This design was run with modified .lib files in place of the original ASAP7 PDK's. Gate delays, capacitances and power were changed (see the excerpt below), so these are not the results of the original ASAP7. The PDK's .lef, .gds and wire RC files are unchanged.

===== config.mk =====
export PLATFORM = asap7
export DESIGN_NAME = ram_port_arbiter
export DESIGN_NICKNAME = d
export VERILOG_FILES = /design/src/rtl/ram_port_arbiter_pkg.sv /design/src/rtl/ram_port_arbiter_watchdog.sv /design/src/rtl/ram_port_arbiter.sv
export SDC_FILE = /design/constraint.sdc
export NUM_CORES = 1
export LEC_CHECK = 0
export BUFFER_PORTS_ARGS = -buffer_cell BUFx2_ASAP7_75t_R
export CAP_MARGIN = 20
export CORE_UTILIZATION = 35
export CORNER = TC
export DETAILED_ROUTE_END_ITERATION = 7
export HOLD_SLACK_MARGIN = 5.0
export SETUP_SLACK_MARGIN = 50.0
export SYNTH_ARGS = -nofsm -noshare
export SYNTH_HDL_FRONTEND = slang
export SYNTH_SLANG_ARGS = --single-unit
export TC_NLDM_LIB_FILES = /design/modified/asap7sc7p5t_AO_RVT_TT_nldm_211120.lib /design/modified/asap7sc7p5t_INVBUF_RVT_TT_nldm_220122.lib /design/modified/asap7sc7p5t_OA_RVT_TT_nldm_211120.lib /design/modified/asap7sc7p5t_SIMPLE_RVT_TT_nldm_211120.lib /design/modified/asap7sc7p5t_SEQ_RVT_TT_nldm_220123.lib

===== constraint.sdc =====
# times in ps, capacitances in fF
create_clock -name clk -period 368 [get_ports clk]
set_input_delay 73.6 -clock clk [delete_from_list [all_inputs] [get_ports clk]]
set_output_delay 73.6 -clock clk [all_outputs]
set_load 2 [all_outputs]

===== src/rtl/ram_port_arbiter_pkg.sv =====
// rtl/ram_port_arbiter_pkg.sv - shared state encodings and constants for the RAM port arbiter
package ram_port_arbiter_pkg;

    localparam int ARB_STATE_BUS          = 2;
    localparam int DEFAULT_TIMEOUT_CYCLES = 16;

    localparam logic        TRUE      = 1'b1;
    localparam logic [31:0] ZERO_WORD = 32'h0000_0000;

    typedef enum logic [ARB_STATE_BUS-1:0] {
        ARB_IDLE   = 2'd0,
        ARB_BUSY_D = 2'd1,
        ARB_BUSY_F = 2'd2,
        ARB_RESP   = 2'd3
    } arb_state_t;

    function automatic logic is_busy(input arb_state_t s);
        return (s == ARB_BUSY_D) || (s == ARB_BUSY_F);
    endfunction

endpackage


===== src/rtl/ram_port_arbiter_watchdog.sv =====
// rtl/ram_port_arbiter_watchdog.sv - clear-able transaction watchdog with terminal-count flag
module arb_watchdog #(
    parameter int TIMEOUT_CYCLES = 16
) (
    input  logic clk,
    input  logic rst,
    input  logic i_clear,
    input  logic i_inc,
    output logic o_terminal
);

    localparam int CNT_W = $clog2(TIMEOUT_CYCLES);
    localparam logic [CNT_W-1:0] TERMINAL = CNT_W'(TIMEOUT_CYCLES - 1);

    logic [CNT_W-1:0] r_count;

    // Saturates at the terminal value so a stuck enable can never wrap back to a benign count.
    always_ff @(posedge clk or negedge rst) begin
        if (!rst) begin
            r_count <= '0;
        end else if (i_clear) begin
            r_count <= '0;
        end else if (i_inc && !o_terminal) begin
            r_count <= r_count + 1'b1;
        end
    end

    assign o_terminal = (r_count == TERMINAL);

endmodule


===== src/rtl/ram_port_arbiter.sv =====
// rtl/ram_port_arbiter.sv - single RAM port shared between instruction fetch and load/store
module ram_port_arbiter
    import ram_port_arbiter_pkg::*;
#(
    parameter int ADDR_W         = 32,
    parameter int DATA_W         = 32,
    parameter int TIMEOUT_CYCLES = DEFAULT_TIMEOUT_CYCLES
) (
    input  logic              clk,
    input  logic              rst,
    input  logic              fetch_req,
    input  logic [ADDR_W-1:0] fetch_addr,
    input  logic              fetch_flush,
    output logic              fetch_ack,
    output logic [DATA_W-1:0] fetch_rdata,
    input  logic              data_req,
    input  logic              data_write_en,
    input  logic [ADDR_W-1:0] data_addr,
    input  logic [3:0]        data_write_sel,
    input  logic [DATA_W-1:0] data_write_data,
    output logic              data_ack,
    output logic [DATA_W-1:0] data_rdata,
    output logic              bus_err,
    output logic              ram_en,
    output logic              ram_write_en,
    output logic [ADDR_W-1:0] ram_addr,
    output logic [3:0]        ram_write_sel,
    output logic [DATA_W-1:0] ram_write_data,
    input  logic [DATA_W-1:0] ram_rdata,
    input  logic              ram_ready,
    output logic              stall_req
);

    arb_state_t r_state;
    arb_state_t w_next_state;

    logic w_load_d;
    logic w_load_f;
    logic w_finish;
    logic w_busy;
    logic w_wd_terminal;
    logic w_fetch_dropped;
    logic [DATA_W-1:0] w_rd_word;

    logic              r_ram_en;
    logic              r_ram_write_en;
    logic [ADDR_W-1:0] r_ram_addr;
    logic [3:0]        r_ram_write_sel;
    logic [DATA_W-1:0] r_ram_write_data;

    logic              r_fetch_ack;
    logic [DATA_W-1:0] r_fetch_rdata;
    logic              r_data_ack;
    logic [DATA_W-1:0] r_data_rdata;
    logic              r_bus_err;
    logic              r_flush_pending;

    assign w_busy = is_busy(r_state);

    arb_watchdog #(
        .TIMEOUT_CYCLES(TIMEOUT_CYCLES)
    ) u_watchdog (
        .clk       (clk),
        .rst       (rst),
        .i_clear   (w_load_d | w_load_f),
        .i_inc     (w_busy),
        .o_terminal(w_wd_terminal)
    );

    always_ff @(posedge clk or negedge rst) begin
        if (!rst) begin
            r_state <= ARB_IDLE;
        end else begin
            r_state <= w_next_state;
        end
    end

    // Data wins over fetch; requests are only looked at in IDLE so a held req is served once.
    always_comb begin
        w_next_state = r_state;
        w_load_d     = 1'b0;
        w_load_f     = 1'b0;
        w_finish     = 1'b0;
        case (r_state)
            ARB_IDLE: begin
                if (data_req) begin
                    w_next_state = ARB_BUSY_D;
                    w_load_d     = 1'b1;
                end else if (fetch_req) begin
                    w_next_state = ARB_BUSY_F;
                    w_load_f     = 1'b1;
                end
            end
            ARB_BUSY_D, ARB_BUSY_F: begin
                if (ram_ready || w_wd_terminal) begin
                    w_next_state = ARB_RESP;
                    w_finish     = 1'b1;
                end
            end
            ARB_RESP: begin
                w_next_state = ARB_IDLE;
            end
            default: begin
                w_next_state = ARB_IDLE;
            end
        endcase
    end

    // A timeout completes with a zero word; ready wins if both happen together.
    assign w_rd_word       = ram_ready ? ram_rdata : '0;
    assign w_fetch_dropped = r_flush_pending | fetch_flush;

    always_ff @(posedge clk or negedge rst) begin
        if (!rst) begin
            r_ram_en         <= 1'b0;
            r_ram_write_en   <= 1'b0;
            r_ram_addr       <= '0;
            r_ram_write_sel  <= '0;
            r_ram_write_data <= '0;
        end else if (w_load_d) begin
            r_ram_en         <= TRUE;
            r_ram_write_en   <= data_write_en;
            r_ram_addr       <= data_addr;
            r_ram_write_sel  <= data_write_sel;
            r_ram_write_data <= data_write_data;
        end else if (w_load_f) begin
            r_ram_en         <= TRUE;
            r_ram_write_en   <= 1'b0;
            r_ram_addr       <= fetch_addr;
            r_ram_write_sel  <= '0;
            r_ram_write_data <= '0;
        end else if (w_finish) begin
            r_ram_en         <= 1'b0;
            r_ram_write_en   <= 1'b0;
            r_ram_addr       <= '0;
            r_ram_write_sel  <= '0;
            r_ram_write_data <= '0;
        end
    end

    // Response registers are loaded on the edge into RESP and cleared on every other edge.
    always_ff @(posedge clk or negedge rst) begin
        if (!rst) begin
            r_fetch_ack   <= 1'b0;
            r_fetch_rdata <= '0;
            r_data_ack    <= 1'b0;
            r_data_rdata  <= '0;
            r_bus_err     <= 1'b0;
        end else begin
            r_fetch_ack   <= 1'b0;
            r_fetch_rdata <= '0;
            r_data_ack    <= 1'b0;
            r_data_rdata  <= '0;
            r_bus_err     <= 1'b0;
            if (w_finish) begin
                if (r_state == ARB_BUSY_D) begin
                    r_data_ack   <= TRUE;
                    r_data_rdata <= w_rd_word;
                    r_bus_err    <= ~ram_ready;
                end else if (!w_fetch_dropped) begin
                    r_fetch_ack   <= TRUE;
                    r_fetch_rdata <= w_rd_word;
                    r_bus_err     <= ~ram_ready;
                end
            end
        end
    end

    always_ff @(posedge clk or negedge rst) begin
        if (!rst) begin
            r_flush_pending <= 1'b0;
        end else if (r_state == ARB_RESP) begin
            r_flush_pending <= 1'b0;
        end else if (r_state == ARB_BUSY_F && fetch_flush) begin
            r_flush_pending <= TRUE;
        end
    end

    assign fetch_ack      = r_fetch_ack;
    assign fetch_rdata    = r_fetch_rdata;
    assign data_ack       = r_data_ack;
    assign data_rdata     = r_data_rdata;
    assign bus_err        = r_bus_err;
    assign ram_en         = r_ram_en;
    assign ram_write_en   = r_ram_write_en;
    assign ram_addr       = r_ram_addr;
    assign ram_write_sel  = r_ram_write_sel;
    assign ram_write_data = r_ram_write_data;

    assign stall_req = rst & ((fetch_req & ~r_fetch_ack & ~r_flush_pending) |
                              (data_req & ~r_data_ack));

endmodule


===== asap7_excerpts/config.mk =====
# Excerpt of asap7/config.mk
# A value set with ?= is a default, which the design's own settings replace.
export DONT_USE_CELLS          = *x1p*_ASAP7* *xp*_ASAP7*
export DONT_USE_CELLS          += SDF* ICG*
export IO_PLACER_H             ?= M4
export IO_PLACER_V             ?= M5
export MIN_ROUTING_LAYER       ?= M2
export MIN_CLK_ROUTING_LAYER   ?= M4
export MAX_ROUTING_LAYER       ?= M7

===== asap7_excerpts/tech.lef =====
# Excerpt of asap7/lef/asap7_tech_1x_201209.lef
LAYER M1
  TYPE ROUTING ;
  DIRECTION VERTICAL ;
  PITCH 0.036 ;
  WIDTH 0.018 ;
END M1
LAYER M2
  TYPE ROUTING ;
  DIRECTION HORIZONTAL ;
  WIDTH 0.018 ;
  PITCH 0.045 0.036 ;
END M2
LAYER M3
  TYPE ROUTING ;
  DIRECTION VERTICAL ;
  PITCH 0.036 ;
  WIDTH 0.018 ;
END M3
LAYER M4
  TYPE ROUTING ;
  DIRECTION HORIZONTAL ;
  PITCH 0.048 ;
  WIDTH 0.024 ;
END M4
LAYER M5
  TYPE ROUTING ;
  DIRECTION VERTICAL ;
  PITCH 0.048 ;
  WIDTH 0.024 ;
END M5
LAYER M6
  TYPE ROUTING ;
  DIRECTION HORIZONTAL ;
  PITCH 0.064 ;
  WIDTH 0.032 ;
END M6
LAYER M7
  TYPE ROUTING ;
  DIRECTION VERTICAL ;
  PITCH 0.064 ;
  WIDTH 0.032 ;
  TYPE ROUTING ;
  DIRECTION VERTICAL ;
END M7
# Excerpt of asap7/lef/asap7sc7p5t_28_R_1x_220121a.lef
SITE asap7sc7p5t
  CLASS CORE ;
  SIZE 0.054 BY 0.270 ;
END asap7sc7p5t

===== asap7_excerpts/setRC.tcl =====
# Excerpt of asap7/setRC.tcl
# kohm/um and fF/um, for estimates until the routed wires are extracted.
set_layer_rc -layer M2 -resistance 4.62311E-02 -capacitance 1.84542E-01
set_layer_rc -layer M3 -resistance 3.63251E-02 -capacitance 1.53955E-01
set_layer_rc -layer M4 -resistance 2.03083E-02 -capacitance 1.89434E-01
set_layer_rc -layer M5 -resistance 1.93005E-02 -capacitance 1.71593E-01
set_layer_rc -layer M6 -resistance 1.18619E-02 -capacitance 1.76146E-01
set_layer_rc -layer M7 -resistance 1.25311E-02 -capacitance 1.47030E-01
set_wire_rc -signal -resistance 3.23151E-02 -capacitance 1.73323E-01
set_wire_rc -clock -resistance 5.13971E-02 -capacitance 1.44549E-01

===== asap7_excerpts/modified/cells.lib =====
/* modified .lib (not the original values) */
/* Excerpt of the modified library that the flow read. Cells: for some kinds of gate, the type with
   the most total area after synthesis (run 1). Some cells of the worst setup path after layout (run
   1) are included. Delay tables are given for some arcs of that path, cut to the rows and columns
   near its slews and loads. Where several tables fit an arc's edges, the slowest sets its delay;
   tables that set no delay on this path are left out. The other tables are samples, cut to their
   first index points. Units and nominal conditions, the same in each file, are given once. Other
   cells, attributes and tables are omitted. */
/* /design/modified/asap7sc7p5t_AO_RVT_TT_nldm_211120.lib (modified) */
library (asap7sc7p5t_AO_RVT_TT_nldm_211120) {
  delay_model : table_lookup;
  capacitive_load_unit (1,ff);
  leakage_power_unit : "1pW";
  time_unit : "1ps";
  voltage_unit : "1V";
  nom_voltage : 0.7;
  lu_table_template (delay_template_7x7_x1) {
    variable_1 : input_net_transition;
    variable_2 : total_output_net_capacitance;
  }
  cell (AO32x1_ASAP7_75t_R) {
    area : 0.11664;
    leakage_power () {
      value : 108.243;
    }
    pin (Y) {
      direction : output;
      function : "(A1 * A2 * A3) + (B1 * B2)";
      max_capacitance : 46.08;
      timing () {
        related_pin : "A3";
        timing_sense : positive_unate;
        timing_type : combinational;
        when : "(A1 * A2 * B1 * !B2)";
        cell_rise (delay_template_7x7_x1) {
          index_1 ("20, 40, 80");
          index_2 ("0.72, 1.44");
          values ( \
            "15.9949, 18.3234", \
            "17.8553, 20.2084", \
            "20.6463, 23.0735" \
          );
        }
      }
    }
    pin (A1) {
      direction : input;
      capacitance : 0.602879;
      rise_capacitance : 0.598213;
      fall_capacitance : 0.602879;
    }
    pin (A2) {
      direction : input;
      capacitance : 0.500246;
      rise_capacitance : 0.500246;
      fall_capacitance : 0.495818;
    }
    pin (A3) {
      direction : input;
      capacitance : 0.558392;
      rise_capacitance : 0.558392;
      fall_capacitance : 0.553261;
    }
    pin (B1) {
      direction : input;
      capacitance : 0.531661;
      rise_capacitance : 0.531661;
      fall_capacitance : 0.531644;
    }
    pin (B2) {
      direction : input;
      capacitance : 0.48136;
      rise_capacitance : 0.48136;
      fall_capacitance : 0.474569;
    }
  }
}
/* /design/modified/asap7sc7p5t_INVBUF_RVT_TT_nldm_220122.lib (modified) */
library (asap7sc7p5t_INVBUF_RVT_TT_nldm_211120) {
  lu_table_template (delay_template_7x7_x1) {
    variable_1 : input_net_transition;
    variable_2 : total_output_net_capacitance;
  }
  power_lut_template (power_template_7x7_x1) {
    variable_1 : input_transition_time;
    variable_2 : total_output_net_capacitance;
  }
  cell (BUFx2_ASAP7_75t_R) {
    area : 0.0729;
    leakage_power () {
      value : 207.368;
    }
    pin (Y) {
      direction : output;
      function : "A";
      max_capacitance : 92.16;
    }
    pin (A) {
      direction : input;
      capacitance : 0.512908;
      rise_capacitance : 0.512908;
      fall_capacitance : 0.512861;
    }
  }
  cell (BUFx6f_ASAP7_75t_R) {
    area : 0.1458;
    pin (Y) {
      direction : output;
      function : "A";
      max_capacitance : 184.32;
      timing () {
        related_pin : "A";
        timing_sense : positive_unate;
        timing_type : combinational;
        cell_rise (delay_template_7x7_x1) {
          index_1 ("80, 160, 320");
          index_2 ("11.52, 23.04, 46.08");
          values ( \
            "25.003, 30.1962, 40.28", \
            "31.1259, 36.3364, 46.3723", \
            "39.0907, 44.4629, 54.4443" \
          );
        }
      }
    }
    pin (A) {
      direction : input;
      capacitance : 1.15476;
      rise_capacitance : 1.15362;
      fall_capacitance : 1.15476;
    }
  }
  cell (INVx1_ASAP7_75t_R) {
    area : 0.04374;
    leakage_power () {
      value : 71.1107;
    }
    pin (Y) {
      direction : output;
      function : "!A";
      max_capacitance : 46.08;
      timing () {
        related_pin : "A";
        timing_sense : negative_unate;
        timing_type : combinational;
        cell_rise (delay_template_7x7_x1) {
          index_1 ("5, 10, 20");
          index_2 ("0.72, 1.44, 2.88");
          values ( \
            "4.3515, 6.19999, 9.81256", \
            "5.4806, 7.31802, 10.9071", \
            "7.30372, 9.61922, 13.3337" \
          );
        }
      }
      internal_power () {
        related_pin : "A";
        rise_power (power_template_7x7_x1) {
          index_1 ("5, 10, 20");
          index_2 ("0.72, 1.44");
          values ( \
            "0.128871, 0.132242", \
            "0.123211, 0.126392", \
            "0.121227, 0.123238" \
          );
        }
      }
    }
    pin (A) {
      direction : input;
      capacitance : 0.570334;
      rise_capacitance : 0.570334;
      fall_capacitance : 0.570075;
    }
  }
}
/* /design/modified/asap7sc7p5t_OA_RVT_TT_nldm_211120.lib (modified) */
library (asap7sc7p5t_OA_RVT_TT_nldm_211120) {
  lu_table_template (delay_template_7x7_x1) {
    variable_1 : input_net_transition;
    variable_2 : total_output_net_capacitance;
  }
  cell (OA211x2_ASAP7_75t_R) {
    area : 0.11664;
    leakage_power () {
      value : 126.757;
    }
    pin (Y) {
      direction : output;
      function : "(A1 * B * C) + (A2 * B * C)";
      max_capacitance : 92.16;
      timing () {
        related_pin : "A1";
        timing_sense : positive_unate;
        timing_type : combinational;
        cell_rise (delay_template_7x7_x1) {
          index_1 ("5, 10");
          index_2 ("1.44, 2.88, 5.76");
          values ( \
            "18.2344, 21.1364, 25.9814", \
            "19.2111, 22.1166, 26.9559" \
          );
        }
      }
    }
    pin (A1) {
      direction : input;
      capacitance : 0.53202;
      rise_capacitance : 0.526604;
      fall_capacitance : 0.53202;
    }
    pin (A2) {
      direction : input;
      capacitance : 0.56343;
      rise_capacitance : 0.56315;
      fall_capacitance : 0.56343;
    }
    pin (B) {
      direction : input;
      capacitance : 0.429255;
      rise_capacitance : 0.429255;
      fall_capacitance : 0.422428;
    }
    pin (C) {
      direction : input;
      capacitance : 0.440855;
      rise_capacitance : 0.440855;
      fall_capacitance : 0.431483;
    }
  }
}
/* /design/modified/asap7sc7p5t_SIMPLE_RVT_TT_nldm_211120.lib (modified) */
library (asap7sc7p5t_SIMPLE_RVT_TT_nldm_211120) {
  lu_table_template (delay_template_7x7_x1) {
    variable_1 : input_net_transition;
    variable_2 : total_output_net_capacitance;
  }
  power_lut_template (power_template_7x7_x1) {
    variable_1 : input_transition_time;
    variable_2 : total_output_net_capacitance;
  }
  cell (AND2x2_ASAP7_75t_R) {
    area : 0.08748;
    leakage_power () {
      value : 215.692;
    }
    pin (Y) {
      direction : output;
      function : "(A * B)";
      max_capacitance : 92.16;
      timing () {
        related_pin : "A";
        timing_sense : positive_unate;
        timing_type : combinational;
        cell_rise (delay_template_7x7_x1) {
          index_1 ("5, 10, 20");
          index_2 ("1.44, 2.88, 5.76");
          values ( \
            "10.5957, 12.5495, 15.9441", \
            "11.2561, 13.2041, 16.6118", \
            "12.5149, 14.4595, 17.8585" \
          );
        }
      }
      internal_power () {
        related_pin : "B";
        rise_power (power_template_7x7_x1) {
          index_1 ("5, 10");
          index_2 ("1.44, 2.88, 5.76");
          values ( \
            "0.215369, 0.22512, 0.235103", \
            "0.211209, 0.220853, 0.231065" \
          );
        }
      }
    }
    pin (A) {
      direction : input;
      capacitance : 0.521992;
      rise_capacitance : 0.521992;
      fall_capacitance : 0.507711;
    }
    pin (B) {
      direction : input;
      capacitance : 0.568428;
      rise_capacitance : 0.568107;
      fall_capacitance : 0.568428;
    }
  }
  cell (NAND2x1_ASAP7_75t_R) {
    area : 0.08748;
    leakage_power () {
      value : 141.415;
    }
    pin (Y) {
      direction : output;
      function : "(!A) + (!B)";
      max_capacitance : 46.08;
      timing () {
        related_pin : "A";
        timing_sense : negative_unate;
        timing_type : combinational;
        cell_rise (delay_template_7x7_x1) {
          index_1 ("5, 10");
          index_2 ("0.72, 1.44");
          values ( \
            "7.78283, 10.006", \
            "9.06937, 11.3655" \
          );
        }
      }
    }
    pin (A) {
      direction : input;
      capacitance : 0.861459;
      rise_capacitance : 0.861459;
      fall_capacitance : 0.829955;
    }
    pin (B) {
      direction : input;
      capacitance : 0.861588;
      rise_capacitance : 0.860293;
      fall_capacitance : 0.861588;
    }
  }
  cell (NOR2x1_ASAP7_75t_R) {
    area : 0.08748;
    leakage_power () {
      value : 127.197;
    }
    pin (Y) {
      direction : output;
      function : "(!A * !B)";
      max_capacitance : 46.08;
      timing () {
        related_pin : "A";
        timing_sense : negative_unate;
        timing_type : combinational;
        cell_rise (delay_template_7x7_x1) {
          index_1 ("5, 10");
          index_2 ("0.72, 1.44, 2.88");
          values ( \
            "5.98252, 7.79102, 11.3538", \
            "6.95173, 8.77451, 12.3558" \
          );
        }
      }
    }
    pin (A) {
      direction : input;
      capacitance : 0.901224;
      rise_capacitance : 0.867369;
      fall_capacitance : 0.901224;
    }
    pin (B) {
      direction : input;
      capacitance : 0.915462;
      rise_capacitance : 0.915462;
      fall_capacitance : 0.913239;
    }
  }
  cell (OR4x1_ASAP7_75t_R) {
    area : 0.10206;
    leakage_power () {
      value : 128.799;
    }
    pin (Y) {
      direction : output;
      function : "(A) + (B) + (C) + (D)";
      max_capacitance : 46.08;
      timing () {
        related_pin : "A";
        timing_sense : positive_unate;
        timing_type : combinational;
        cell_rise (delay_template_7x7_x1) {
          index_1 ("5, 10, 20");
          index_2 ("0.72, 1.44, 2.88");
          values ( \
            "11.2021, 13.7466, 18.5797", \
            "12.6089, 15.1414, 19.9789", \
            "15.0282, 17.5622, 22.4061" \
          );
        }
      }
    }
    pin (A) {
      direction : input;
      capacitance : 0.691563;
      rise_capacitance : 0.691563;
      fall_capacitance : 0.687298;
    }
    pin (B) {
      direction : input;
      capacitance : 0.640152;
      rise_capacitance : 0.627646;
      fall_capacitance : 0.640152;
    }
    pin (C) {
      direction : input;
      capacitance : 0.635421;
      rise_capacitance : 0.622954;
      fall_capacitance : 0.635421;
    }
    pin (D) {
      direction : input;
      capacitance : 0.657989;
      rise_capacitance : 0.643559;
      fall_capacitance : 0.657989;
    }
  }
  cell (TIEHIx1_ASAP7_75t_R) {
    area : 0.04374;
    leakage_power () {
      value : 0.990821;
    }
    pin (H) {
      direction : output;
      function : "1";
    }
  }
  cell (XNOR2x1_ASAP7_75t_R) {
    area : 0.17496;
    leakage_power () {
      value : 346.199;
    }
    pin (Y) {
      direction : output;
      function : "(A * B) + (!A * !B)";
      max_capacitance : 46.08;
      timing () {
        related_pin : "A";
        timing_sense : negative_unate;
        timing_type : combinational;
        when : "!B";
        cell_rise (delay_template_7x7_x1) {
          index_1 ("20, 40, 80, 160");
          index_2 ("2.88, 5.76, 11.52");
          values ( \
            "21.1924, 31.4272, 51.4438", \
            "27.1609, 37.3769, 57.2837", \
            "35.8121, 48.8956, 69.5022", \
            "47.6021, 64.7827, 92.16" \
          );
        }
      }
    }
    pin (A) {
      direction : input;
      capacitance : 1.86906;
      rise_capacitance : 1.82822;
      fall_capacitance : 1.86906;
    }
    pin (B) {
      direction : input;
      capacitance : 1.86511;
      rise_capacitance : 1.85169;
      fall_capacitance : 1.86511;
    }
  }
}
/* /design/modified/asap7sc7p5t_SEQ_RVT_TT_nldm_220123.lib (modified) */
library (asap7sc7p5t_SEQ_RVT_TT_nldm_220123) {
  lu_table_template (delay_template_7x7) {
    variable_1 : input_net_transition;
    variable_2 : total_output_net_capacitance;
  }
  power_lut_template (passive_power_template_7x1) {
    variable_1 : input_transition_time;
  }
  cell (DFFASRHQNx1_ASAP7_75t_R) {
    area : 0.37908;
    leakage_power () {
      value : 297.212;
    }
    pin (QN) {
      direction : output;
      function : "IQN";
      max_capacitance : 46.08;
      timing () {
        related_pin : "CLK";
        timing_sense : non_unate;
        timing_type : rising_edge;
        cell_fall (delay_template_7x7) {
          index_1 ("10, 20");
          index_2 ("2.88, 5.76, 11.52");
          values ( \
            "61.3614, 73.3133, 92.5547", \
            "64.3525, 76.3066, 95.5495" \
          );
        }
      }
    }
    pin (CLK) {
      direction : input;
      capacitance : 0.449012;
      rise_capacitance : 0.449012;
      fall_capacitance : 0.447263;
      internal_power () {
        when : "(!D * !RESETN * !SETN * !QN)";
        rise_power (passive_power_template_7x1) {
          index_1 ("5, 10");
          values ( \
            "0.349788, 0.345981" \
          );
        }
      }
    }
    pin (D) {
      direction : input;
      capacitance : 0.544829;
      rise_capacitance : 0.544829;
      fall_capacitance : 0.541992;
    }
    pin (RESETN) {
      direction : input;
      capacitance : 0.717596;
      rise_capacitance : 0.717596;
      fall_capacitance : 0.715204;
    }
    pin (SETN) {
      direction : input;
      capacitance : 1.04707;
      rise_capacitance : 1.04492;
      fall_capacitance : 1.04707;
    }
    ff (IQN,IQNN) {
      clear : "!SETN";
      clocked_on : "CLK";
      next_state : "!D";
      preset : "!RESETN";
    }
  }
}

The following results are with the modified .lib, not the original.
-- Use of the excerpt's cells after synthesis (run 1)
- cells by type (library cell ; number ; total area (µm²)):
    DFFASRHQNx1 ; 144 ; 54.588
    INVx1 ; 145 ; 6.342
    AND2x2 ; 69 ; 6.036
    AO32x1 ; 38 ; 4.432
    NOR2x1 ; 34 ; 2.974
    BUFx2 ; 37 ; 2.697
    BUFx6f ; 5 ; 0.729
    OA211x2 ; 4 ; 0.467
    OR4x1 ; 3 ; 0.306
    NAND2x1 ; 2 ; 0.175
    XNOR2x1 ; 1 ; 0.175
    TIEHIx1 ; 1 ; 0.044
    types not in the excerpt (15) ; 153 ; 15.265
    all cells ; 636 ; 94.231

-- Worst setup path after layout (run 1), arc by arc
With extracted wires. A load is pins plus wire; the timer also models wire resistance, so a delay can differ from the table's value at that load.
- path type: reg-to-reg
- launch clock arrival: 50.2 ps
- arcs (library cell ; arc ; transitions ; input wire delay (ps) ; slew at the input (ps) ; output load (fF) ; arc delay (ps)):
    DFFASRHQNx1 ; CLK->QN ; rise->fall ; 0.0 ; 10.3 ; 8.80 ; 83.2
    XNOR2x1 ; A->Y ; fall->rise ; 0.4 ; 70.9 ; 6.00 ; 46.9
    AO21x2 ; B->Y ; rise->rise ; 0.3 ; 62.1 ; 26.96 ; 42.6
    BUFx6f ; A->Y ; rise->rise ; 8.9 ; 88.7 ; 25.58 ; 25.9
    AO32x1 ; A3->Y ; rise->rise ; 14.3 ; 53.0 ; 0.76 ; 18.9
- data arrival time: 291.6 ps
- data required time: 400.0 ps
- path slack: 108.4 ps

The following results are with the modified .lib, not the original.
==> flow_metrics.py, run 1 <==
metrics = {
    "run_status": {
        "status": "finished clean",
    },
    "sta": {
        "whs_ps": 26.65,
        "worstMarginPinSlew_ps": 148.8,
        "final_hold_viol_count": 0,
        "setup_viol": 0,
        "setup_tns_ps": 0,
        "fin_worst_skew_ps": 3.994,
        "layout_setup_ws_ps": 108.4,
        "fmax_mhz": 3853,
        "relSlewSlack_pct": 53.49,
        "finalCriticalPeriod_ps": 259.6,
        "rsz0062_at_grt": "false",
        "min_period_over_period_pct": 70.53,
        "drv_slew": 0,
    },
    "setup_path": {
        "r2r-end": "ram_write_data[29]",
        "rrSetupSlack_ps": 108,
        "critPathKind": "flip-flop to flip-flop",
        "r2r_cells": 4,
        "r2r_start": "r_state[1]",
        "cp_slowest_stage_delay_ps": 83,
        "worst_path_max_delay_cell": "DFFASRHQNx1",
        "cp.required_ps": 400,
        "crit_path_max_fanout": 38,
        "path_cells": "XNOR2x1, AO21x2, BUFx6f, AO32x1",
        "critPathCaptureType": "flip-flop",
        "arrival_ps": 292,
        "critPathBufInv": 1,
        "critPathLaunchType": "flip-flop",
        "path_delay_family": "flip-flops",
    },
    "clock_tree": {
        "clkTransAtPathRegs_ps": 14,
        "hold_buffers": 0,
        "cts_max_path_buffers": 2,
        "clk_latency_ps": 51,
        "cts-htree-levels": 4,
        "cts_setup_buffers": 0,
        "cts_buffers": 17,
        "cts.sinks": 144,
        "cts_root_buffer": "BUFx4",
        "ctsResizeCount": 0,
        "cts_tree": "done",
    },
    "routing": {
        "drt_iter0_markers": 202,
        "wirelength_mm": 2.362,
        "num_vias": 7207,
        "viasPerCell": 6.181,
        "ant_nets": 0,
        "first_pass_iters": 4,
        "route.detailed.drc": 0,
        "wl_per_cell_um": 2.026,
    },
    "finish": {
        "fin_util_pct": 48.20,
        "drive_gt1_share_pct": 38.05,
        "diodes": 0,
        "syn_to_final_growth_pct": 35.59,
        "nets": 1172,
    },
    "synthesis": {
        "ys_ff_latch": 144,
        "yosys.area_share.simple_pct": 16.60,
        "avgSynthCellArea_um2": 0.1482,
        "synth_comb_area_leader": "simple AND/OR/NAND/NOR gates",
        "synthXorXnorAreaFrac_pct": 0.1857,
        "synthAdderAreaFrac_pct": 0,
        "seq_area_frac_synth_pct": 57.93,
        "netlist_area_um2": 94.23,
        "yosysUniqueCellTypes": 27,
        "synth_warnings": 1,
        "synth_compound_area_share_pct": 14.19,
        "syn_inst": 636,
    },
    "placed_design": {
        "pre_cts_slack_ps": 119.2,
        "place_congestion": 0.5359,
        "hpwl_mm": 1.686,
        "port_buffers": 276,
    },
    "grt": {
        "first_global_vias": 6772,
        "grt_first_pass_wirelength_mm": 3.573,
        "grtUsageTotal_pct": 8.276,
        "grt-ovfl-total": 0,
        "grt_max_degree": 65,
    },
    "floorplanning": {
        "fp.dieArea_um2": 338.9,
        "rows": 60,
        "io_pins": 277,
        "start_util_pct": 35.55,
        "die_y_um": 18.41,
        "die_x_um": 18.41,
        "core_um2": 265.1,
    },
    "worst_hold_path": {
        "min_path_type": "input port to flip-flop",
        "whs_endpoint": "data_rdata[13]",
        "hp-start": "ram_rdata[13]",
        "min_path_cells": 2,
    },
    "pwr": {
        "vdd_drop_max_v": 0.005620,
        "power_density_nw_per_um2": 15600,
        "p_leak_nw": 111.9,
    },
    "run": {
        "max_cap_viol_count": 0,
    },
}
[worst register-to-register path: cells and delay by family, from the launching register on]
kind / cells / stage delay [ps]
buffers and inverters: 1 / 35
AO/OA/AOI/OAI: 2 / 76
flip-flops: 1 / 83
XOR/XNOR: 1 / 47
[final cells by class]
| class | instances | area [um2] |
|---|---|---|
| Clock buffer | 22 | 4.768 |
| Sequential cell | 144 | 54.59 |
| Inverter | 145 | 6.342 |
| Clock inverter | 10 | 2.187 |
| Tap cell | 120 | 3.499 |
| Multi-Input combinational cell | 297 | 29.19 |
| Fill cell | 1485 | 137.3 |
| Timing Repair Buffer | 284 | 20.89 |
| Tie cell | 144 | 6.299 |
[where the power goes]
group,leakage (nW),switching [mW],total [mW],internal [mW]
Sequential,22.3,0.0783,0.793,0.715
Combinational,76.6,0.396,0.693,0.297
Clock,13.0,0.206,0.507,0.301
[layout by cell type, fill, tap and decap left out, types with 16 or more instances in the layout]
cell type,n
BUFx2,275
INVx1,145
DFFASRHQNx1,144
TIEHIx1,144
AND2x2,69
AND3x1,65
AO32x1,38
AO21x1,37
NOR2x1,34
AO22x1,25
BUFx10,16
[cells in the mapped netlist]
library cell,count,share of area (%)
OA21x2,1,0.11
TIEHIx1,1,0.046
OA211x2,4,0.50
BUFx6f,5,0.77
AO32x1,38,4.7
NOR3x1,1,0.17
AOI22x1,1,0.15
OR3x1,1,0.093
OR5x1,1,0.12
AO21x1,37,3.4
OAI21x1,3,0.37
NAND2x1,2,0.19
BUFx4f,1,0.12
XNOR2x1,1,0.19
AND4x1,1,0.11
AOI21x1,2,0.25
AND2x2,69,6.4
BUFx3,6,0.56
OR4x1,3,0.32
INVx1,145,6.7
AO22x2,7,1.1
NOR2x1,34,3.2
AO22x1,25,3.5
AND3x1,65,6.0
BUFx2,37,2.9
DFFASRHQNx1,144,58
AO21x2,1,0.11
[worst max-delay path by stage]
stage | endpoint | cells past startpoint | from | slack (ps)
finish | ram_write_data[29] | 4 | r_state[1] | 108
global route | ram_write_data[29] | 4 | r_state[1] | 102
CTS | ram_write_data[2] | 4 | r_state[1] | 116
detailed placement | ram_write_data[30] | 4 | r_state[1] | 119
global placement | ram_write_data[22] | 4 | r_state[1] | 120
floorplan | stall_req | 4 | data_req | 155
[stage by stage]
stage	power (mW)	cell area (um2)	instances
after CTS	2.010	127.8	1166
after detailed placement	1.502	120.8	1134
after global placement	1.499	120.8	1134
after floorplan	1.309	100.5	779
after global routing	2.060	127.8	1166
final	1.993	127.8	1166
[logic make-up (layout without fill, tap and decap cells)]
logic type,after synthesis,count (layout)
buf+inv,194,461
simple gates,177,177
flops,144,144
compound gates,119,119
other cells,1,144
xor+xnor,1,1
[flip-flops by register name, indices dropped and copies added (netlist names)]
name	cells
data_rdata	32
fetch_rdata	32
ram_addr	32
ram_write_data	32
ram_write_sel	4
u_watchdog.r_count	4
r_state	2
bus_err	1
data_ack	1
fetch_ack	1
r_flush_pending	1
ram_en	1
ram_write_en	1
[metal layers]
| metal | part of all wire (%) | track usage [%] | vias to the layer above | routed length (um) |
|---|---|---|---|---|
| M2 | 36 | 18.10 | 3829 | 845 |
| M1 | - | - | 2682 | - |
| M5 | 6.6 | 3.734 | 0 | 155 |
| M3 | 43 | 14.75 | 534 | 1013 |
| M6 | 0 | 0 | 0 | 0 |
| M7 | 0 | 0 | - | 0 |
| M4 | 15 | 4.814 | 162 | 348 |
Note: power is estimated with default switching activity, not from simulation.
==> run 2: changes to the inputs <==
==> constraint.sdc (replaced) <==
# times in ps, capacitances in fF
create_clock -name clk -period 250 [get_ports clk]
set_input_delay 50 -clock clk [delete_from_list [all_inputs] [get_ports clk]]
set_output_delay 50 -clock clk [all_outputs]
set_load 2 [all_outputs]
The following results are with the modified .lib, not the original.
==> run 2 against run 1 <==
  * Via count up 4.1%
  * Sequential power up 44%
  * Largest power group unchanged
  * Clock skew about the same
  * Combinational power up 65%
  * Worst hold slack worse by 19 ps
==> flow_metrics.py, run 2 (synthesis gave the netlist of run 1 again) <==
metrics = {
    "run_status": {
        "status": "finished clean",
    },
    "worst_hold_path": {
        "whs_endpoint": "ram_write_data[21]",
        "min_path_type": "input port to flip-flop",
        "hp-start": "data_write_data[21]",
        "min_path_cells": 2,
    },
    "floorplanning": {
        "fp.dieArea_um2": 338.9,
        "die_y_um": 18.41,
        "rows": 60,
        "core_um2": 265.1,
        "die_x_um": 18.41,
        "io_pins": 277,
        "start_util_pct": 35.55,
    },
    "pwr": {
        "vdd_drop_max_v": 0.008927,
        "combPwrFrac_pct": 37.9,
        "seqPwrFrac_pct": 38.1,
        "swShare_pct": 33.10,
        "p_clk_share_pct": 24.0,
        "p_switching_mw": 0.9914,
        "p_leak_nw": 120.2,
        "total_power_mw": 2.995,
        "p_int_mw": 2.003,
        "power_density_nw_per_um2": 22700,
    },
    "clock_tree": {
        "cts_root_buffer": "BUFx4",
        "clk_latency_ps": 51,
        "clkTransAtPathRegs_ps": 10,
        "cts-htree-levels": 4,
        "cts_tree": "done",
        "cts_buffers": 17,
        "cts.sinks": 144,
        "cts_max_path_buffers": 2,
    },
    "grt": {
        "grt.m3_usage_pct": 15.29,
        "first_global_vias": 6940,
        "grtUsageTotal_pct": 8.406,
        "top_usage_layer": "M2",
        "use_m4_pct": 5.395,
        "grt-ovfl-total": 0,
        "grt_max_degree": 84,
        "grtUsagem2_pct": 18.08,
        "grt_first_pass_wirelength_mm": 3.644,
    },
    "routing": {
        "wl_per_cell_um": 1.962,
        "ant_nets": 0,
        "first_pass_iters": 4,
        "viasPerCell": 6.127,
        "drt_iter0_markers": 171,
        "wirelength_mm": 2.404,
        "route.detailed.drc": 0,
        "num_vias": 7506,
    },
    "finish": {
        "drive_gt1_share_pct": 41.27,
        "nFillCells": 1413,
        "layout_common_cells": "BUFx2 (315), INVx1 (145), DFFASRHQNx1 (144), TIEHIx1 (144), AND2x2 (69)",
        "nets": 1232,
        "postLayoutCellArea_um2": 131.9,
        "diodes": 0,
        "final_common_cell": "BUFx2",
        "fin_util_pct": 49.78,
        "syn_to_final_growth_pct": 40.03,
        "stdcell_count": 1225,
    },
    "sta": {
        "drv_slew": 0,
        "layout_setup_ws_ps": 53.33,
        "min_period_over_period_pct": 78.67,
        "setup_tns_ps": 0,
        "worstMarginPinSlew_ps": 182.6,
        "relSlewSlack_pct": 42.93,
        "setup_viol": 0,
        "finalCriticalPeriod_ps": 196.7,
        "whs_ps": 8.038,
        "fin_worst_skew_ps": 3.981,
        "fmax_mhz": 5085,
        "rsz0062_at_grt": "true",
        "final_hold_viol_count": 0,
    },
    "placed_design": {
        "placed_area_um2": 121.5,
        "dp_cells": 1139,
        "pre_cts_slack_ps": 41.76,
        "port_buffers": 276,
        "place_congestion": 0.5435,
        "hpwl_mm": 1.675,
    },
    "setup_path": {
        "crit_path_max_fanout": 70,
        "r2r-end": "ram_write_data[4]",
        "arrival_ps": 239,
        "critPathKind": "flip-flop to flip-flop",
        "critPathLaunchType": "flip-flop",
        "r2r_start": "u_watchdog.r_count[2]",
        "r2r_cells": 4,
        "critPathCaptureType": "flip-flop",
        "startpoint": "u_watchdog.r_count[2]",
        "cp.required_ps": 293,
        "rrSetupSlack_ps": 53,
    },
    "run": {
        "max_cap_viol_count": 0,
    },
}
-- run 2: metal layers --
layer / vias to the layer above / wire length (um)
M1: 2804 / -
M2: 3999 / 841
M3: 559 / 1058
M4: 144 / 364
M5: 0 / 139
M6: 0 / 0
M7: - / 0
-- run 2: worst max path at each step --
stage,endpoint,slack (ps),cells after the start
floorplan,ram_addr[26],77,4
global placement,u_watchdog.r_count[1],43,3
detailed placement,u_watchdog.r_count[1],42,3
CTS,stall_req,50,3
global route,stall_req,47,3
finish,ram_write_data[4],53,4
-- run 2: timing repair --
item	in CTS	in global routing
setup buffers	5	8
hold buffers	32	9
endpoints found under the hold margin	70	10
pin swaps	0	6
setup endpoints to repair	51	66
cloned	1	0
resized for setup	0	2
-- run 2: power groups by stage --
stage | sequential, mW | combinational (mW) | clock [mW]
2_1_floorplan | 1.14 | 0.784 | 0
3_3_place_gp | 1.17 | 1.06 | 0
3_5_place_dp | 1.17 | 1.06 | 0
4_1_cts | 1.15 | 1.10 | 0.728
5_1_grt | 1.15 | 1.20 | 0.747
6_report | 1.14 | 1.14 | 0.720
-- run 2: worst max-delay path, stage by stage, from the launching register on --
cell	delay [ps]
DFFASRHQNx1	62
OR4x1	42
AO21x2	18
BUFx10	18
AO32x1	28
-- run 2: final cells by class --
| cell class | count | area [um2] | area share, % |
|---|---|---|---|
| Sequential cell | 144 | 54.59 | 41.37 |
| Multi-Input combinational cell | 298 | 29.31 | 22.21 |
| Timing Repair Buffer | 343 | 25.82 | 19.57 |
| Inverter | 145 | 6.342 | 4.807 |
| Tie cell | 144 | 6.299 | 4.773 |
| Clock buffer | 25 | 5.088 | 3.856 |
| Tap cell | 120 | 3.499 | 2.652 |
| Clock inverter | 6 | 1.006 | 0.7624 |
==> run 3: changes to the inputs <==
--- a/config.mk
+++ b/config.mk
@@ -5,6 +5,7 @@
 export SDC_FILE = /design/constraint.sdc
 export NUM_CORES = 1
 export LEC_CHECK = 0
+export ABC_AREA = 1
 export BUFFER_PORTS_ARGS = -buffer_cell BUFx2_ASAP7_75t_R
 export CAP_MARGIN = 20
 export CORE_UTILIZATION = 35
==> constraint.sdc (replaced) <==
# times in ps, capacitances in fF
create_clock -name clk -period 185 [get_ports clk]
set_input_delay 37 -clock clk [delete_from_list [all_inputs] [get_ports clk]]
set_output_delay 37 -clock clk [all_outputs]
set_load 2 [all_outputs]
The following results are with the modified .lib, not the original.
==> run 3 against run 2 <==
  * Critical path depth fell by 1
  * Non-clock buffer count rose by 282
  * Final area rose by 23%
  * Clock power rose by 29%
  * Cell count rose by 23%
  * Sequential power rose by 46%
  * Global-route usage rose by 0.97 points
  * Via count rose by 14%
  * Setup slack got worse by 51 ps
  * Register-to-register slack got worse by 41 ps
  * Clock-buffer cell count fell by 3
==> flow_metrics.py, run 3 <==
metrics = {
    "clock_tree": {
        "cts.sinks": 144,
        "cts_max_path_buffers": 2,
        "clkTransAtPathRegs_ps": 11,
        "cts_root_buffer": "BUFx4",
        "cts_tree": "done",
        "clk_latency_ps": 51,
        "cts_buffers": 17,
        "cts-htree-levels": 4,
    },
    "grt": {
        "grt_max_degree": 98,
        "grt-ovfl-total": 0,
        "grtUsageTotal_pct": 9.378,
        "grt.m3_usage_pct": 19.44,
        "first_global_vias": 8166,
        "grtUsagem2_pct": 19.55,
        "grt_first_pass_wirelength_mm": 4.058,
        "top_usage_layer": "M2",
        "use_m4_pct": 3.032,
    },
    "floorplanning": {
        "io_pins": 277,
        "start_util_pct": 35.24,
        "core_um2": 263.3,
        "die_y_um": 18.28,
        "die_x_um": 18.28,
        "fp.dieArea_um2": 334.3,
        "rows": 60,
    },
    "setup_path": {
        "critPathKind": "flip-flop to output port",
        "cp_slowest_stage_delay_ps": 53,
        "arrival_ps": 146,
        "r2r_start": "r_state[0]",
        "startpoint": "r_flush_pending",
        "critPathLaunchType": "flip-flop",
        "crit_path_max_fanout": 2,
        "path_cells": "AO32x1, AND2x2, BUFx6f",
        "worst_path_max_delay_cell": "DFFASRHQNx1",
        "critPathCaptureType": "output port",
        "cp.required_ps": 148,
    },
    "finish": {
        "nets": 1510,
        "stdcell_count": 1504,
        "diodes": 0,
        "layout_common_cells": "BUFx2 (337), BUFx3 (242), INVx1 (147), DFFASRHQNx1 (144), TIEHIx1 (144)",
        "syn_to_final_growth_pct": 74.63,
        "postLayoutCellArea_um2": 162.1,
        "final_common_cell": "BUFx2",
        "drive_gt1_share_pct": 49.13,
        "fin_util_pct": 61.54,
    },
    "synthesis": {
        "seq_area_frac_synth_pct": 58.82,
        "synth_top_area_share_pct": 58.82,
        "async_flop_share_pct": 100.0,
        "ys_ff_latch": 144,
        "synth.top_cells.by_area": "DFFASRHQNx1 (59%), OAI21x1 (9.7%), AND3x1 (9.6%), INVx1 (7.0%), AOI21x1 (4.7%)",
        "netlist_area_um2": 92.80,
        "synth_common_cells": "INVx1 (148), DFFASRHQNx1 (144), AND3x1 (102)",
        "yosysTopAreaCell": "DFFASRHQNx1",
        "syn_inst": 617,
        "yosysUniqueCellTypes": 22,
        "synthFlopType": "DFFASRHQNx1",
        "avgSynthCellArea_um2": 0.1504,
        "synth.most_common_cell": "INVx1",
        "synth_warnings": 1,
    },
    "sta": {
        "drv_slew": 0,
        "finalCriticalPeriod_ps": 182.5,
        "setup_viol": 0,
        "min_period_over_period_pct": 98.65,
        "fmax_mhz": 5479,
        "worstMarginPinSlew_ps": 154.3,
        "relSlewSlack_pct": 51.77,
        "fin_worst_skew_ps": 3.604,
        "final_hold_viol_count": 0,
        "rsz0062_at_grt": "true",
    },
    "placed_design": {
        "place_congestion": 0.5407,
        "port_buffers": 276,
        "dp_cells": 1140,
        "placed_area_um2": 122.1,
        "hpwl_mm": 1.668,
    },
    "routing": {
        "first_pass_iters": 3,
        "wl_per_cell_um": 1.775,
        "viasPerCell": 5.684,
        "route.detailed.drc": 0,
        "drt_iter0_markers": 120,
        "ant_nets": 0,
        "wirelength_mm": 2.669,
        "num_vias": 8549,
    },
    "pwr": {
        "power_density_nw_per_um2": 34220,
        "p_leak_nw": 194.6,
        "vdd_drop_max_v": 0.01945,
    },
    "run": {
        "max_cap_viol_count": 0,
    },
    "worst_hold_path": {
        "min_path_type": "input port to flip-flop",
        "hp-start": "data_write_data[28]",
    },
    "run_status": {
        "status": "finished clean",
    },
}
run 3: cell count changes in the layout (fill, tap and decap cells not counted), moves of 34 or more:
cell / previous run / this run
AO32x1: 38 / 1
AO21x1: 37 / 3
AND3x1: 65 / 100
BUFx3: 22 / 242
AND2x2: 69 / 4
OAI21x1: 4 / 77
AOI21x1: 2 / 37
NAND2x1: 2 / 41
run 3: power by group:
group	total [mW]	internal (mW)	leakage, nW	switching (mW)
Combinational	2.96	1.67	161	1.29
Sequential	1.66	1.51	22.3	0.154
Clock	0.930	0.533	11.6	0.397
Total	5.55	3.71	195	1.84
run 3: final timing paths:
check / endpoint / cells past startpoint / slack [ps]
max: stall_req / 3 / 2
min: ram_write_data[28] / 4 / 7
max reg2reg: ram_addr[2] / 9 / 13
min reg2reg: ram_addr[12] / 1 / 48
max in group asynchronous: data_rdata[7] / 3 / 123
min in group asynchronous: data_ack / 3 / 12
run 3: metrics by stage:
step	hold WS (ps)	setup TNS, ps	total power, mW	setup slack (ps)
finish	6.773	0	5.546	2.498
global route	4.848	-4.920	5.716	-4.920
CTS	5.170	0	5.194	0.3389
detailed placement	46.37	0	3.368	15.94
global placement	46.15	0	3.359	17.90
floorplan	18.17	0	2.843	16.20
run 3: area by class of cell:
type                       count  area [um2]
fill                        1372       101.3
clock inverter                10       1.487
sequential                   144       54.59
timing repair buffer         625       54.97
clock buffer                  22       4.316
tap                          120       3.499
inverter                     149       6.576
multi-input combinational    290       30.33
tie                          144       6.299
run 3: logic make-up after synthesis:
| group | Yosys count | share of synthesized area (%) |
|---|---|---|
| other cells | 1 | 0.04713 |
| compound gates | 120 | 15.04 |
| buf+inv | 186 | 10.10 |
| flops | 144 | 58.82 |
| simple gates | 166 | 15.99 |
run 3: what timing repair did:
action,in CTS,in global routing
endpoints found under the setup margin,280,281
hold endpoints to repair,134,30
hold buffers,186,13
resized for setup,212,31
cloned,16,4
pin swaps,26,37
setup buffers,75,38
run 3: worst max-delay path, delay by kind of cell (launching register included):
kind / cells / cell delay (ps)
flip-flops: 1 / 53
AO/OA/AOI/OAI: 1 / 20
AND/OR/NAND/NOR: 1 / 10
buffers and inverters: 1 / 10
run 3: per-layer routing:
layer  wire length (um)  share of wire, %  vias up
M2                  920                34     4525
M3                 1335                50      558
M7                    0                 0        -
M1                    -                 -     3274
M4                  249               9.3      188
M5                  163               6.1        2
M6                    0                 0        2
